## src/rtl/access_controller_pkg.sv

```systemverilog
// Shared types and constants for the keycard/PIN access controller.
package access_pkg;

  localparam int unsigned STATE_W = 3;

  localparam int unsigned DEF_PIN_DIGITS    = 4;
  localparam int unsigned DEF_DIGIT_W       = 4;
  localparam int unsigned DEF_MAX_TRIES     = 3;
  localparam int unsigned DEF_ENTRY_CYCLES  = 1000;
  localparam int unsigned DEF_UNLOCK_CYCLES = 500;

  typedef enum logic [STATE_W-1:0] {
    ST_LOCKED   = 3'd0,
    ST_ENTRY    = 3'd1,
    ST_UNLOCKED = 3'd2,
    ST_ALARM    = 3'd3
  } state_t;

  function automatic int unsigned max_u(input int unsigned a, input int unsigned b);
    return (a > b) ? a : b;
  endfunction

  // One timer serves both entry and unlock phases, so it is sized for the longer one.
  function automatic int unsigned timer_width(input int unsigned entry_cycles,
                                              input int unsigned unlock_cycles);
    return $clog2(max_u(entry_cycles, unlock_cycles) + 1);
  endfunction

endpackage

```

## src/rtl/access_controller_if.sv

```systemverilog
// Front-end / actuator signal bundle for the access controller.
interface access_controller_if #(
  parameter int unsigned PIN_DIGITS = access_pkg::DEF_PIN_DIGITS,
  parameter int unsigned DIGIT_W    = access_pkg::DEF_DIGIT_W,
  parameter int unsigned MAX_TRIES  = access_pkg::DEF_MAX_TRIES
);
  import access_pkg::*;

  localparam int unsigned FAIL_W = $clog2(MAX_TRIES + 1);

  logic                          kc;
  logic                          digit_valid;
  logic [DIGIT_W-1:0]            digit;
  logic [PIN_DIGITS*DIGIT_W-1:0] pin_code;
  logic                          arm;
  logic                          alarm_clr;
  logic                          lock;
  logic                          al;
  logic [STATE_W-1:0]            state;
  logic [FAIL_W-1:0]             fail_cnt;

  modport master (
    output kc, digit_valid, digit, pin_code, arm, alarm_clr,
    input  lock, al, state, fail_cnt
  );

  modport slave (
    input  kc, digit_valid, digit, pin_code, arm, alarm_clr,
    output lock, al, state, fail_cnt
  );

endinterface

```

## src/rtl/access_timer.sv

```systemverilog
// Loadable down-counter; flags expiry while holding 1, stops at 0.
module access_timer #(
  parameter int unsigned WIDTH = 10
) (
  input  logic             clk,
  input  logic             rst_n,
  input  logic             load,
  input  logic [WIDTH-1:0] load_val,
  output logic             expired
);

  logic [WIDTH-1:0] cnt;

  // Count down from the loaded value; a load always overrides the decrement.
  always_ff @(posedge clk or negedge rst_n) begin
    if (!rst_n) begin
      cnt <= '0;
    end else if (load) begin
      cnt <= load_val;
    end else if (cnt != '0) begin
      cnt <= cnt - WIDTH'(1);
    end
  end

  assign expired = (cnt == WIDTH'(1));

endmodule

```

## src/rtl/access_controller.sv

```systemverilog
// Keycard + PIN sequencing controller driving door lock and alarm with lockout.
module access_controller
  import access_pkg::*;
#(
  parameter int unsigned PIN_DIGITS    = DEF_PIN_DIGITS,
  parameter int unsigned DIGIT_W       = DEF_DIGIT_W,
  parameter int unsigned MAX_TRIES     = DEF_MAX_TRIES,
  parameter int unsigned ENTRY_CYCLES  = DEF_ENTRY_CYCLES,
  parameter int unsigned UNLOCK_CYCLES = DEF_UNLOCK_CYCLES
) (
  input  logic clk,
  input  logic rst_n,
  access_controller_if.slave bus
);

  localparam int unsigned PIN_W  = PIN_DIGITS * DIGIT_W;
  localparam int unsigned FAIL_W = $clog2(MAX_TRIES + 1);
  localparam int unsigned CNT_W  = $clog2(PIN_DIGITS + 1);
  localparam int unsigned TMR_W  = timer_width(ENTRY_CYCLES, UNLOCK_CYCLES);

  state_t             state_q, state_d;
  logic [PIN_W-1:0]   shift_q, shift_d;
  logic [CNT_W-1:0]   count_q, count_d;
  logic [FAIL_W-1:0]  fail_q, fail_d;
  logic               lock_q, al_q;

  logic [PIN_W-1:0]   shifted;
  logic               last_digit;
  logic [FAIL_W-1:0]  fail_inc;
  logic               fail_attempt;
  logic               tmr_load;
  logic [TMR_W-1:0]   tmr_val;
  logic               tmr_expired;

  access_timer #(
    .WIDTH (TMR_W)
  ) u_timer (
    .clk      (clk),
    .rst_n    (rst_n),
    .load     (tmr_load),
    .load_val (tmr_val),
    .expired  (tmr_expired)
  );

  assign shifted    = (shift_q << DIGIT_W) | PIN_W'(bus.digit);
  assign last_digit = (count_q == CNT_W'(PIN_DIGITS - 1));
  assign fail_inc   = (fail_q == FAIL_W'(MAX_TRIES)) ? fail_q : fail_q + FAIL_W'(1);

  // Next-state logic: priorities are kc > completing digit > entry timeout > partial digit.
  always_comb begin
    state_d      = state_q;
    shift_d      = shift_q;
    count_d      = count_q;
    fail_d       = fail_q;
    fail_attempt = 1'b0;
    tmr_load     = 1'b0;
    tmr_val      = '0;

    case (state_q)
      ST_LOCKED: begin
        if (bus.kc) begin
          state_d  = ST_ENTRY;
          shift_d  = '0;
          count_d  = '0;
          tmr_load = 1'b1;
          tmr_val  = TMR_W'(ENTRY_CYCLES);
        end
      end

      ST_ENTRY: begin
        if (bus.kc) begin
          shift_d  = '0;
          count_d  = '0;
          tmr_load = 1'b1;
          tmr_val  = TMR_W'(ENTRY_CYCLES);
        end else if (bus.digit_valid && last_digit) begin
          if (shifted == bus.pin_code) begin
            state_d  = ST_UNLOCKED;
            shift_d  = '0;
            count_d  = '0;
            fail_d   = '0;
            tmr_load = 1'b1;
            tmr_val  = TMR_W'(UNLOCK_CYCLES);
          end else begin
            fail_attempt = 1'b1;
          end
        end else if (tmr_expired) begin
          fail_attempt = 1'b1;
        end else if (bus.digit_valid) begin
          shift_d = shifted;
          count_d = count_q + CNT_W'(1);
        end
      end

      ST_UNLOCKED: begin
        if (bus.arm || tmr_expired) begin
          state_d  = ST_LOCKED;
          tmr_load = 1'b1;
        end
      end

      ST_ALARM: begin
        if (bus.alarm_clr) begin
          state_d = ST_LOCKED;
          fail_d  = '0;
        end
      end

      default: begin
        state_d = ST_LOCKED;
      end
    endcase

    // Mismatch and timeout share one failure path; the timer is parked at 0 on exit.
    if (fail_attempt) begin
      fail_d   = fail_inc;
      shift_d  = '0;
      count_d  = '0;
      tmr_load = 1'b1;
      tmr_val  = '0;
      state_d  = (fail_inc == FAIL_W'(MAX_TRIES)) ? ST_ALARM : ST_LOCKED;
    end
  end

  // State, datapath and registered outputs; outputs are decoded from the next state.
  always_ff @(posedge clk or negedge rst_n) begin
    if (!rst_n) begin
      state_q <= ST_LOCKED;
      shift_q <= '0;
      count_q <= '0;
      fail_q  <= '0;
      lock_q  <= 1'b1;
      al_q    <= 1'b0;
    end else begin
      state_q <= state_d;
      shift_q <= shift_d;
      count_q <= count_d;
      fail_q  <= fail_d;
      lock_q  <= (state_d != ST_UNLOCKED);
      al_q    <= (state_d == ST_ALARM);
    end
  end

  assign bus.lock     = lock_q;
  assign bus.al       = al_q;
  assign bus.state    = state_q;
  assign bus.fail_cnt = fail_q;

endmodule

```

## src/flat_wrapper.sv

```systemverilog
// flat-port wrapper written by rule: the top's interface ports become plain ports
module access_controller_flat import access_pkg::*;
#(
  parameter int unsigned PIN_DIGITS    = DEF_PIN_DIGITS,
  parameter int unsigned DIGIT_W       = DEF_DIGIT_W,
  parameter int unsigned MAX_TRIES     = DEF_MAX_TRIES,
  parameter int unsigned ENTRY_CYCLES  = DEF_ENTRY_CYCLES,
  parameter int unsigned UNLOCK_CYCLES = DEF_UNLOCK_CYCLES
)
  (clk, rst_n, bus_kc, bus_digit_valid, bus_digit, bus_pin_code, bus_arm, bus_alarm_clr, bus_lock, bus_al, bus_state, bus_fail_cnt);
  access_controller_if #(.PIN_DIGITS(PIN_DIGITS), .DIGIT_W(DIGIT_W), .MAX_TRIES(MAX_TRIES)) bus_i ();
  input  logic clk;
  input  logic rst_n;
  input wire logic [$bits(bus_i.kc)-1:0] bus_kc;
  input wire logic [$bits(bus_i.digit_valid)-1:0] bus_digit_valid;
  input wire logic [$bits(bus_i.digit)-1:0] bus_digit;
  input wire logic [$bits(bus_i.pin_code)-1:0] bus_pin_code;
  input wire logic [$bits(bus_i.arm)-1:0] bus_arm;
  input wire logic [$bits(bus_i.alarm_clr)-1:0] bus_alarm_clr;
  output wire logic [$bits(bus_i.lock)-1:0] bus_lock;
  output wire logic [$bits(bus_i.al)-1:0] bus_al;
  output wire logic [$bits(bus_i.state)-1:0] bus_state;
  output wire logic [$bits(bus_i.fail_cnt)-1:0] bus_fail_cnt;
  assign bus_i.kc = bus_kc;
  assign bus_i.digit_valid = bus_digit_valid;
  assign bus_i.digit = bus_digit;
  assign bus_i.pin_code = bus_pin_code;
  assign bus_i.arm = bus_arm;
  assign bus_i.alarm_clr = bus_alarm_clr;
  assign bus_lock = bus_i.lock;
  assign bus_al = bus_i.al;
  assign bus_state = bus_i.state;
  assign bus_fail_cnt = bus_i.fail_cnt;
  access_controller #(.PIN_DIGITS(PIN_DIGITS), .DIGIT_W(DIGIT_W), .MAX_TRIES(MAX_TRIES), .ENTRY_CYCLES(ENTRY_CYCLES), .UNLOCK_CYCLES(UNLOCK_CYCLES)) u_core (.clk(clk), .rst_n(rst_n), .bus(bus_i));
endmodule
```

## config.mk

```make
export PLATFORM = ihp-sg13g2
export DESIGN_NAME = access_controller_flat
export DESIGN_NICKNAME = d
export VERILOG_FILES = /design/src/rtl/access_controller_pkg.sv /design/src/rtl/access_controller_if.sv /design/src/rtl/access_timer.sv /design/src/rtl/access_controller.sv /design/src/flat_wrapper.sv
export SDC_FILE = /design/constraint.sdc
export NUM_CORES = 1
export LEC_CHECK = 0
export BUFFER_PORTS_ARGS = -buffer_cell sg13g2_buf_2
export CAP_MARGIN = 10
export CORE_MARGIN = 25
export CORE_UTILIZATION = 50
export CTS_CLUSTER_DIAMETER = 150
export CTS_CLUSTER_SIZE = 5
export DETAILED_ROUTE_END_ITERATION = 16
export PLACE_DENSITY = 0.77
export SYNTH_ARGS = -nofsm -noshare
export SYNTH_HDL_FRONTEND = slang
export SYNTH_SLANG_ARGS = --single-unit
export TNS_END_PERCENT = 10
```

## constraint.sdc

```tcl
create_clock -name clk -period 1.2 [get_ports clk]
set_input_delay 0.3 -clock clk [delete_from_list [all_inputs] [get_ports clk]]
set_output_delay 0.3 -clock clk [all_outputs]
set_load 0.02 [all_outputs]
```

==> results of run 1 <==
==> cell families after synthesis <==
family | share of synthesized area [%]
flops | 49.16
simple gates | 20.14
other cells | 0.2349
mux | 0.5873
buf+inv | 5.344
compound gates | 13.73
xor+xnor | 10.81
==> cells in the mapped netlist, drive strengths merged <==
| library cell | n | area [um2] |
|---|---|---|
| and2 | 1 | 9.072 |
| inv | 18 | 97.98 |
| nor3 | 4 | 43.55 |
| a21o | 3 | 38.10 |
| xnor2 | 8 | 116.1 |
| nor2 | 15 | 108.9 |
| nand3 | 9 | 81.65 |
| nand2 | 10 | 72.58 |
| buf | 6 | 67.13 |
| a22oi | 14 | 151.9 |
| nor4 | 6 | 76.20 |
| a221oi | 2 | 29.03 |
| nand2b | 8 | 72.58 |
| and4 | 2 | 29.03 |
| o21ai | 8 | 72.58 |
| mux2 | 1 | 18.14 |
| nand3b | 1 | 12.70 |
| dfrbpq | 31 | 1519 |
| nand4 | 3 | 32.66 |
| or3 | 1 | 12.70 |
| a21oi | 14 | 132.5 |
| tielo | 1 | 7.258 |
| nor2b | 5 | 45.36 |
| and3 | 2 | 25.40 |
| xor2 | 15 | 217.7 |
==> metrics by stage <==
stage               hold WS [ns]  cells
floorplan                 0.2748    188
global placement          0.2979    259
detailed placement        0.3056    259
CTS                       0.3143    271
global route              0.3105    273
finish                    0.3164    273
==> state kept, by name, indices dropped and copies added, names as in the netlist <==
signal	cells
u_core.shift_q	12
u_core.bus.fail_cnt	2
u_core.count_q	3
u_core.bus.state	2
u_core.bus.lock	1
u_core.u_timer.cnt	10
u_core.bus.al	1
==> layer usage <==
layer	routed length, um	vias to the layer above	part of all wire, %	GRT usage [%]
Metal1	-	842	-	-
Metal2	3228	665	52	13.20
Metal3	2853	19	46	9.229
Metal4	79	0	1.3	0
Metal5	0	-	0	0
==> repair_timing <==
item | in CTS | in global routing
resized for setup | 3 | 9
pin swaps | 9 | 11
endpoints found under the setup margin | 17 | 31
setup buffers | 2 | 2
hold endpoints to repair | 0 | 0
hold buffers | 0 | 0
==> power by group through the flow <==
stage | Combinational [mW] | Clock, mW | Sequential [mW]
2_1_floorplan | 0.205 | 0 | 1.61
3_5_place_dp | 0.388 | 0 | 1.60
5_1_grt | 0.439 | 0.577 | 1.60
6_report | 0.393 | 0.515 | 1.59
3_3_place_gp | 0.379 | 0 | 1.60
4_1_cts | 0.392 | 0.532 | 1.59
==> cell type report <==
class                   count  area (um2)
repair buffers             81       673.1
clock buffers               9       130.6
clock inverters             1       5.443
flip-flops and latches     31        1528
inverters                  18       97.98
tie cells                   1       7.258
multi-input cells         132        1450
fillers                   325        1987
==> worst max path at each step <==
stage / end / cells past startpoint
floorplan: u_core.bus.lock / 6
global placement: u_core.u_timer.cnt[9] / 9
detailed placement: u_core.u_timer.cnt[9] / 9
CTS: u_core.bus.al / 8
global route: u_core.count_q[1] / 8
finish: u_core.count_q[1] / 8
==> results_dict.tcl, run 1 <==
set metrics [dict create \
    grt_pass1_wl_um 9741 \
    grt_usage_pct 5.504 \
    synth_seq_cells 31 \
    drc 0 \
    clk_pin_slew_worst_paths_ns 0.04 \
    area_growth_pct 25.95 \
    clock_latency_ns 0.22 \
    ff2ff_path_depth 8 \
    design.die.area_um2 16540 \
    crit_type "reg -> reg" \
    power_density_nw_per_um2 642.0 \
    drt_iter0_markers 75 \
    outcome "finished, violations left" \
    fin_ws_ns -0.06326 \
    avgViaCountPerCell 5.590 \
    dp_slack_ns -0.2460 \
    r2r_start "u_core.shift_q[1]" \
    ys.warnings.count 1 \
    hpwlAfterDp_um 4971 \
    antenna_cells 0 \
    wl_um 6160 \
    cp_top_family "compound AO/OA/AOI/OAI gates" \
    finalSetupTns_ns -0.3371 \
    core_area_um2 5879 \
    power_leakage_nw 139.5 \
    combPwrFrac_pct 15.7 \
    cp.buffers_inverters 2 \
    p_clk_share_pct 20.6 \
    worstPathCellList "xor2_1, nor4_2, buf_1, nand4_1, buf_2, o21ai_1, o21ai_1, a21oi_1" \
    synth.distinct_cells 31 \
    hold_viol 0 \
    place_area_um2 3696 \
    grt_pass1_vias 1647 \
    start_kind "register" \
    io_buffers 31 \
    syn-num-nets 214 \
    reg2reg_slack_ns -0.06 \
    nWellTaps 0 \
    drv_fanout 0 \
    final_cell_area_um2 3892 \
    drv_cap 0 \
    gp_congestion 0.5091 \
    die_y_um 128.6 \
    wl_per_cell_um 22.56 \
    final_common_cell "buf_1" \
    vdd_drop_max_mv 3.546 \
    totalPowerFinal_mw 2.498 \
    vias 1526 \
    initial_core_util_pct 52.56 \
    cts_num_sinks 31 \
    p_sw_share_pct 20.21 \
    post-route-period-util_pct 105.3 \
    rows 20 \
    cts_max_path_buffers 2 \
    slowest_stage "dfrbpq_2" \
    synthCells 188 \
    skew_ns 0.009025 \
    nets 300 \
    hold_path_class "in -> async" \
    p_sw_uw 505.0 \
    pwr-share-seq_pct 63.6 \
    worst_slew_pin_slew_ns 0.2173 \
    die_x_um 128.6 \
    cellInternalPower_mw 1.993 \
    synth_area_per_cell_um2 16.44 \
    synthesis.area_um2 3090 \
    reg2reg_to "u_core.count_q[1]" \
    period_minus_slack_ns 1.263 \
    critPathMaxStageDelay_ns 0.19 \
    htree_levels 3 \
    required_ns 1.30 \
    cts_made_buffers 9 \
    cts_root_buffer "buf_4" \
    antenna_found_initial 0 \
    ys_seq_area_share_pct 49.16 \
    crit_start "u_core.shift_q[1]" \
    num_io_pins 33 \
    final_cell_mix "42 x buf_1, 38 x buf_2, 26 x dfrbpq_1, 19 x inv_1, 15 x xor2_1" \
    violations "negative setup slack" \
    finalSetupViolCount 11 \
    drive_gt1_share_pct 23.81 \
    cpMostUsedCell "o21ai_1" \
    end_kind "register" \
    relSlewSlack_pct 91.34 \
    fmax_mhz 791.6 \
    dr.pass1.iters 4 \
    grt_start_max_net_pins 9 \
    critPathArrivalTime_ns 1.36 \
    cp_max_fo 3 \
    grt-ovfl-total 0 \
    rsz0062_at_grt "true" \
    utilization_pct 66.20 \
    slew_violations 0 \
    cts_tree "done" \
    ant_nets 0 \
]
(Power assumes the default switching activity.)
==> run 2: changes to the inputs <==
- PLACE_DENSITY: 0.77 -> 0.74
- SKIP_LAST_GASP: not set -> 1
- clock period: 1.2 -> 1.3 ns (I/O delays scaled with it)
==> run 2 against run 1 <==
Effect of this change:
- cell count grew 1.1%
- hold slack worse by 0.0052 ns
- maximum frequency decreased by 1.9%
- highest routed layer unchanged
- setup slack better by 0.076 ns
- critical path type unchanged
- the run now ends clean
- sequential cell count did not move
- register-to-register slack better by 0.08 ns
- largest cell class unchanged
- clock skew is essentially flat
- die area did not move
- critical path depth unchanged
==> results_dict.tcl, run 2 (synthesis results as in run 1) <==
set metrics [dict create \
    metal4_length_um 52 \
    clk_pin_slew_worst_paths_ns 0.04 \
    grt_pass1_vias 1644 \
    post-route-period-util_pct 99.04 \
    grt_usage_pct 5.535 \
    crit_type "reg -> reg" \
    cts_num_sinks 31 \
    combPwrFrac_pct 15.7 \
    cts_max_path_buffers 2 \
    drive_gt1_share_pct 20.65 \
    drv_fanout 0 \
    grt_pass1_wl_um 9849 \
    slowest_stage "dfrbpq_1" \
    totalPowerFinal_mw 2.308 \
    hpwlAfterDp_um 4977 \
    hp-start "u_core.count_q[2]" \
    period_minus_slack_ns 1.288 \
    pwr-share-seq_pct 63.5 \
    final_cell_mix "48 x buf_1, 34 x buf_2, 27 x dfrbpq_1, 19 x inv_1" \
    initial_core_util_pct 52.56 \
    cts_made_buffers 9 \
    hold_viol 0 \
    holdWs_ns 0.3112 \
    drc 0 \
    largest_reg_flops 12 \
    gp_congestion 0.5406 \
    cellInternalPower_mw 1.840 \
    grt-ovfl-total 0 \
    min_path_cells 2 \
    ff2ff_path_depth 8 \
    cpMostUsedCell "buf_1" \
    slew_violations 0 \
    vdd_drop_max_mv 5.261 \
    end_kind "register" \
    rsz0062_at_grt "true" \
    num_io_pins 33 \
    largest-register "u_core.shift_q" \
    rows 20 \
    cp_top_family "simple AND/OR/NAND/NOR gates" \
    antenna_found_initial 0 \
    reg2reg_to "u_core.u_timer.cnt[4]" \
    dr.pass1.iters 4 \
    top_regs "u_core.shift_q (12), u_core.u_timer.cnt (10), u_core.count_q (3)" \
    area_growth_pct 26.37 \
    wl_um 6167 \
    worstPathCellList "xor2_1, nor4_2, buf_1, and4_1, a221oi_1, buf_1, and3_2, a21oi_1" \
    nets 303 \
    cp_max_fo 6 \
    ant_nets 0 \
    p_clk_share_pct 20.8 \
    cp.buffers_inverters 2 \
    required_ns 1.39 \
    skew_ns 0.008687 \
    clock_latency_ns 0.22 \
    finalSetupViolCount 0 \
    hold_end "u_core.count_q[2]" \
    drv_cap 0 \
    grt_start_max_net_pins 9 \
    reg2reg_slack_ns 0.01 \
    ctsHoldBuffers 0 \
    drt_iter0_markers 43 \
    r2r_start "u_core.shift_q[2]" \
    finalNonFillerCells 276 \
    antenna_cells 0 \
    htree_levels 3 \
    p_sw_share_pct 20.26 \
    io_buffers 31 \
    outcome "finished, final reports clean" \
    power_leakage_nw 139.4 \
    design.die.area_um2 16540 \
    die_x_um 128.6 \
    core_area_um2 5879 \
    hold_path_class "reg -> reg" \
    cts_root_buffer "buf_4" \
    dp.cells 260 \
    metal3_length_um 2821 \
    vias 1565 \
    nWellTaps 0 \
    critPathArrivalTime_ns 1.38 \
    utilization_pct 66.42 \
    critPathMaxStageDelay_ns 0.19 \
    avgViaCountPerCell 5.670 \
    p_sw_uw 467.5 \
    wl_per_cell_um 22.34 \
    cts_tree "done" \
    final_common_cell "buf_1" \
    worst_slew_pin_slew_ns 0.2752 \
    relSlewSlack_pct 89.03 \
    start_kind "register" \
    die_y_um 128.6 \
    power_density_nw_per_um2 591.0 \
    wirelength_metal2_um 3293 \
    fmax_mhz 776.7 \
    top_layer "Metal4" \
]
## run 2: per-layer routing
layer   track usage, %  up-vias
Metal3           9.185       16
Metal4               0        0
Metal1               -      852
Metal2           13.40      697
Metal5               0        -
## run 2: stage by stage
stage | cell area [um2] | setup WS (ns) | TNS (ns)
after floorplan | 3112 | -0.001015 | -0.001015
after global placement | 3694 | -0.1524 | -2.061
after detailed placement | 3694 | -0.2002 | -2.462
after CTS | 3852 | 0.001783 | 0
after global routing | 3905 | -0.1106 | -1.292
final | 3905 | 0.01247 | 0
## run 2: area by class of cell
| type | count | area, um2 |
|---|---|---|
| Fill cell | 318 | 1974 |
| Sequential cell | 31 | 1526 |
| Multi-Input combinational cell | 132 | 1442 |
| Timing Repair Buffer | 84 | 694.9 |
| Clock buffer | 9 | 130.6 |
| Inverter | 18 | 97.98 |
| Tie cell | 1 | 7.258 |
| Clock inverter | 1 | 5.443 |
## run 2: worst max-delay path by stage
stage | cells past startpoint | startpoint | endpoint
2_1_floorplan | 6 | bus_pin_code[6] | u_core.bus.lock
3_3_place_gp | 8 | bus_digit[1] | u_core.u_timer.cnt[8]
3_5_place_dp | 8 | bus_pin_code[6] | u_core.count_q[1]
4_1_cts | 8 | u_core.shift_q[1] | u_core.u_timer.cnt[4]
5_1_grt | 9 | u_core.u_timer.cnt[3] | u_core.u_timer.cnt[8]
6_report | 8 | u_core.shift_q[2] | u_core.u_timer.cnt[4]
## run 2: worst min-delay path, delay by kind of cell, from the launching register on
family                 cells  cell delay (ns)
buffers and inverters      1             0.05
and+or+nand+nor            1             0.04
DFF                        1             0.19
## run 2: power by group through the flow
| stage | sequential, mW | clock (mW) | combinational, mW |
|---|---|---|---|
| floorplan | 1.49 | 0 | 0.189 |
| global placement | 1.47 | 0 | 0.350 |
| detailed placement | 1.47 | 0 | 0.357 |
| CTS | 1.46 | 0.488 | 0.360 |
| global route | 1.48 | 0.525 | 0.406 |
| finish | 1.47 | 0.480 | 0.362 |
## run 2: repair_timing
item / CTS / global route
setup endpoints to repair: 4 / 21
pin swaps: 3 / 8
resized for setup: 3 / 4
setup buffers: 1 / 5
==> run 3: changes to the inputs <==
- CORE_UTILIZATION: 50 -> 25
- PLACE_DENSITY: 0.74 -> not set
- SYNTH_HIERARCHICAL: not set -> 1
- clock period: 1.3 -> 1.1 ns (I/O delays scaled with it)
==> run 3 against run 2 <==
Effect of this change:
- sequential power up 14%
- highest routed layer is now Metal5
- the flow now finishes with violations (negative setup slack)
- global-route usage is 1.9 points lower
- combinational power increased by 25%
- largest power group unchanged
- critical path type unchanged
- largest cell class unchanged
==> results_dict.tcl, run 3 <==
set metrics [dict create \
    cts_num_sinks 31 \
    utilization_pct 33.95 \
    synth_ff_type "dfrbpq_1" \
    outcome "finished, violations left" \
    area_growth_pct 31.61 \
    violations "negative setup slack" \
    drt_iter0_markers 76 \
    relSlewSlack_pct 91.41 \
    place_area_um2 3935 \
    die_y_um 162.5 \
    slowest_stage "dfrbpq_2" \
    yosys.area.top_type_share_pct 48.03 \
    grt_pass1_vias 1736 \
    drv_cap 0 \
    p_sw_share_pct 20.22 \
    largest-register "u_core/shift_q" \
    synth.distinct_cells 33 \
    critPathArrivalTime_ns 1.42 \
    cp_max_fo 6 \
    grt_start_max_net_pins 9 \
    cts_tree "done" \
    largest_reg_flops 12 \
    cts_made_buffers 9 \
    skew_ns 0.005524 \
    nets 322 \
    hold_viol 0 \
    post-route-period-util_pct 119.6 \
    drive_gt1_share_pct 22.26 \
    metal4_length_um 75 \
    synth_area_leader_cell "dfrbpq_1" \
    initial_core_util_pct 25.80 \
    pwr-share-seq_pct 60.1 \
    synth.area.top_cells "dfrbpq_1 48%, xnor2_1 6.0%, a22oi_1 5.5%, o21ai_1 4.9%, mux2_1 4.6%" \
    slew_violations 0 \
    crit_type "reg -> reg" \
    ant_nets 0 \
    p_clk_share_pct 23.7 \
    ys.warnings.count 5 \
    p_sw_uw 564.1 \
    antenna_found_initial 0 \
    power_density_nw_per_um2 670.3 \
    cts_root_buffer "buf_4" \
    gp_congestion 0.5134 \
    clock_latency_ns 0.23 \
    ctsHoldBuffers 0 \
    synthCells 193 \
    cellInternalPower_mw 2.225 \
    combPwrFrac_pct 16.2 \
    period_minus_slack_ns 1.315 \
    nWellTaps 0 \
    grt_usage_pct 3.591 \
    io_buffers 31 \
    ys_seq_area_share_pct 48.03 \
    synthTopCellsByCount "31 x dfrbpq_1, 20 x inv_1, 17 x o21ai_1" \
    avgViaCountPerCell 5.392 \
    cts_max_path_buffers 2 \
    worst_slew_pin_slew_ns 0.2153 \
    final_cell_mix "63 x buf_1, 37 x buf_2, 28 x dfrbpq_1, 21 x inv_1, 17 x o21ai_1" \
    design.die.area_um2 26400 \
    synth_area_per_cell_um2 16.39 \
    critPathMaxStageDelay_ns 0.19 \
    final_cell_area_um2 4162 \
    dr.pass1.iters 4 \
    finalSetupViolCount 31 \
    required_ns 1.21 \
    fmax_mhz 760.3 \
    yosysMostFrequentCell "dfrbpq_1" \
    power_leakage_nw 521.7 \
    top_regs "u_core/shift_q (12), u_core/u_timer/cnt (10), u_core/count_q (3)" \
    worstPathCellList "nor4_2, nand2_2, nor4_2, or2_2, a21oi_2, o21ai_1, buf_2, mux2_1" \
    drv_fanout 0 \
    wirelength_metal2_um 2957 \
    vdd_drop_max_mv 6.914 \
    core_area_um2 12260 \
    synth_seq_cells 31 \
    fin_ws_ns -0.2152 \
    grt_pass1_wl_um 10390 \
    start_kind "register" \
    drc 0 \
    wl_um 6543 \
    hold_path_class "in -> async" \
    cpMostUsedCell "nor4_2" \
    grt-ovfl-total 0 \
    synthesis.area_um2 3162 \
    rows 29 \
    rsz0062_at_grt "true" \
    antenna_cells 0 \
    die_x_um 162.5 \
    hpwlAfterDp_um 5190 \
    num_io_pins 33 \
    clk_pin_slew_worst_paths_ns 0.04 \
    vias 1623 \
    top_layer "Metal5" \
    wl_per_cell_um 21.74 \
    final_common_cell "buf_1" \
    htree_levels 3 \
    end_kind "register" \
    metal3_length_um 3496 \
]
run 3: logic make-up (layout without fill, tap and decap cells):
logic type / after synthesis / in the layout / synth area share [%]
buffers and inverters: 28 / 134 / 6.083
AO/OA/AOI/OAI: 42 / 42 / 13.18
multiplexers: 8 / 8 / 4.591
XOR/XNOR: 17 / 17 / 7.804
flip-flops: 31 / 31 / 48.03
other: 1 / 3 / 0.2295
AND/OR/NAND/NOR: 66 / 66 / 20.08
run 3: metrics by stage:
step	hold WS [ns]	power [mW]	setup TNS [ns]	setup slack, ns	std cells
finish	0.2851	2.790	-5.046	-0.2152	301
floorplan	0.2669	1.947	-5.741	-0.3602	195
global route	0.2666	2.932	-8.048	-0.3061	301
global placement	0.2759	2.127	-5.724	-0.2405	283
detailed placement	0.2782	2.138	-6.166	-0.2683	283
CTS	0.2759	2.811	-5.425	-0.2222	300
run 3: power groups by stage:
stage                     sequential (mW)  combinational (mW)  clock, mW
final                                1.68               0.452      0.660
after global routing                 1.69               0.502      0.744
after CTS                            1.68               0.450      0.683
after detailed placement             1.70               0.442          0
after global placement               1.69               0.433          0
after floorplan                      1.72               0.222          0
run 3: area by class of cell:
type / instances / area [um2]
sequential: 31 / 1524
tie: 3 / 21.77
inverter: 20 / 108.9
clock inverter: 1 / 5.443
multi-input combinational: 133 / 1493
clock buffer: 15 / 174.2
timing repair buffer: 98 / 834.6
fill: 825 / 8098
run 3: what timing repair did:
action / CTS / global route
endpoints found under the hold margin: 0 / 0
endpoints found under the setup margin: 30 / 31
setup buffers: 1 / 1
pin swaps: 4 / 2
resized for setup: 3 / 2
run 3: per-layer routing:
| metal | vias to the layer above | global-route usage (%) |
|---|---|---|
| Metal1 | 899 | - |
| Metal2 | 703 | 7.304 |
| Metal3 | 19 | 7.036 |
| Metal4 | 2 | 0 |
| Metal5 | - | 0 |
run 3: path summary, 6_finish.rpt:
check / slack, ns / cells past startpoint / startpoint / end
setup / recovery: -0.22 / 8 / u_core/u_timer/cnt[4] / u_core/u_timer/cnt[7]
hold / removal: 0.29 / 1 / rst_n / u_core/shift_q[1]
setup reg to reg: -0.22 / 8 / u_core/u_timer/cnt[4] / u_core/u_timer/cnt[7]
hold reg to reg: 0.29 / 1 / u_core/count_q[2] / u_core/count_q[2]
max in group asynchronous: 0.53 / 2 / rst_n / u_core/bus.lock
min in group clk: 0.29 / 1 / u_core/count_q[2] / u_core/count_q[2]
run 3: worst max-delay path: cells and delay by family (launching register included):
family | cells | cell delay (ns)
muxes | 1 | 0.17
and+or+nand+nor | 4 | 0.51
AOI/OAI and AO/OA | 2 | 0.19
DFF | 1 | 0.19
buffers and inverters | 1 | 0.15
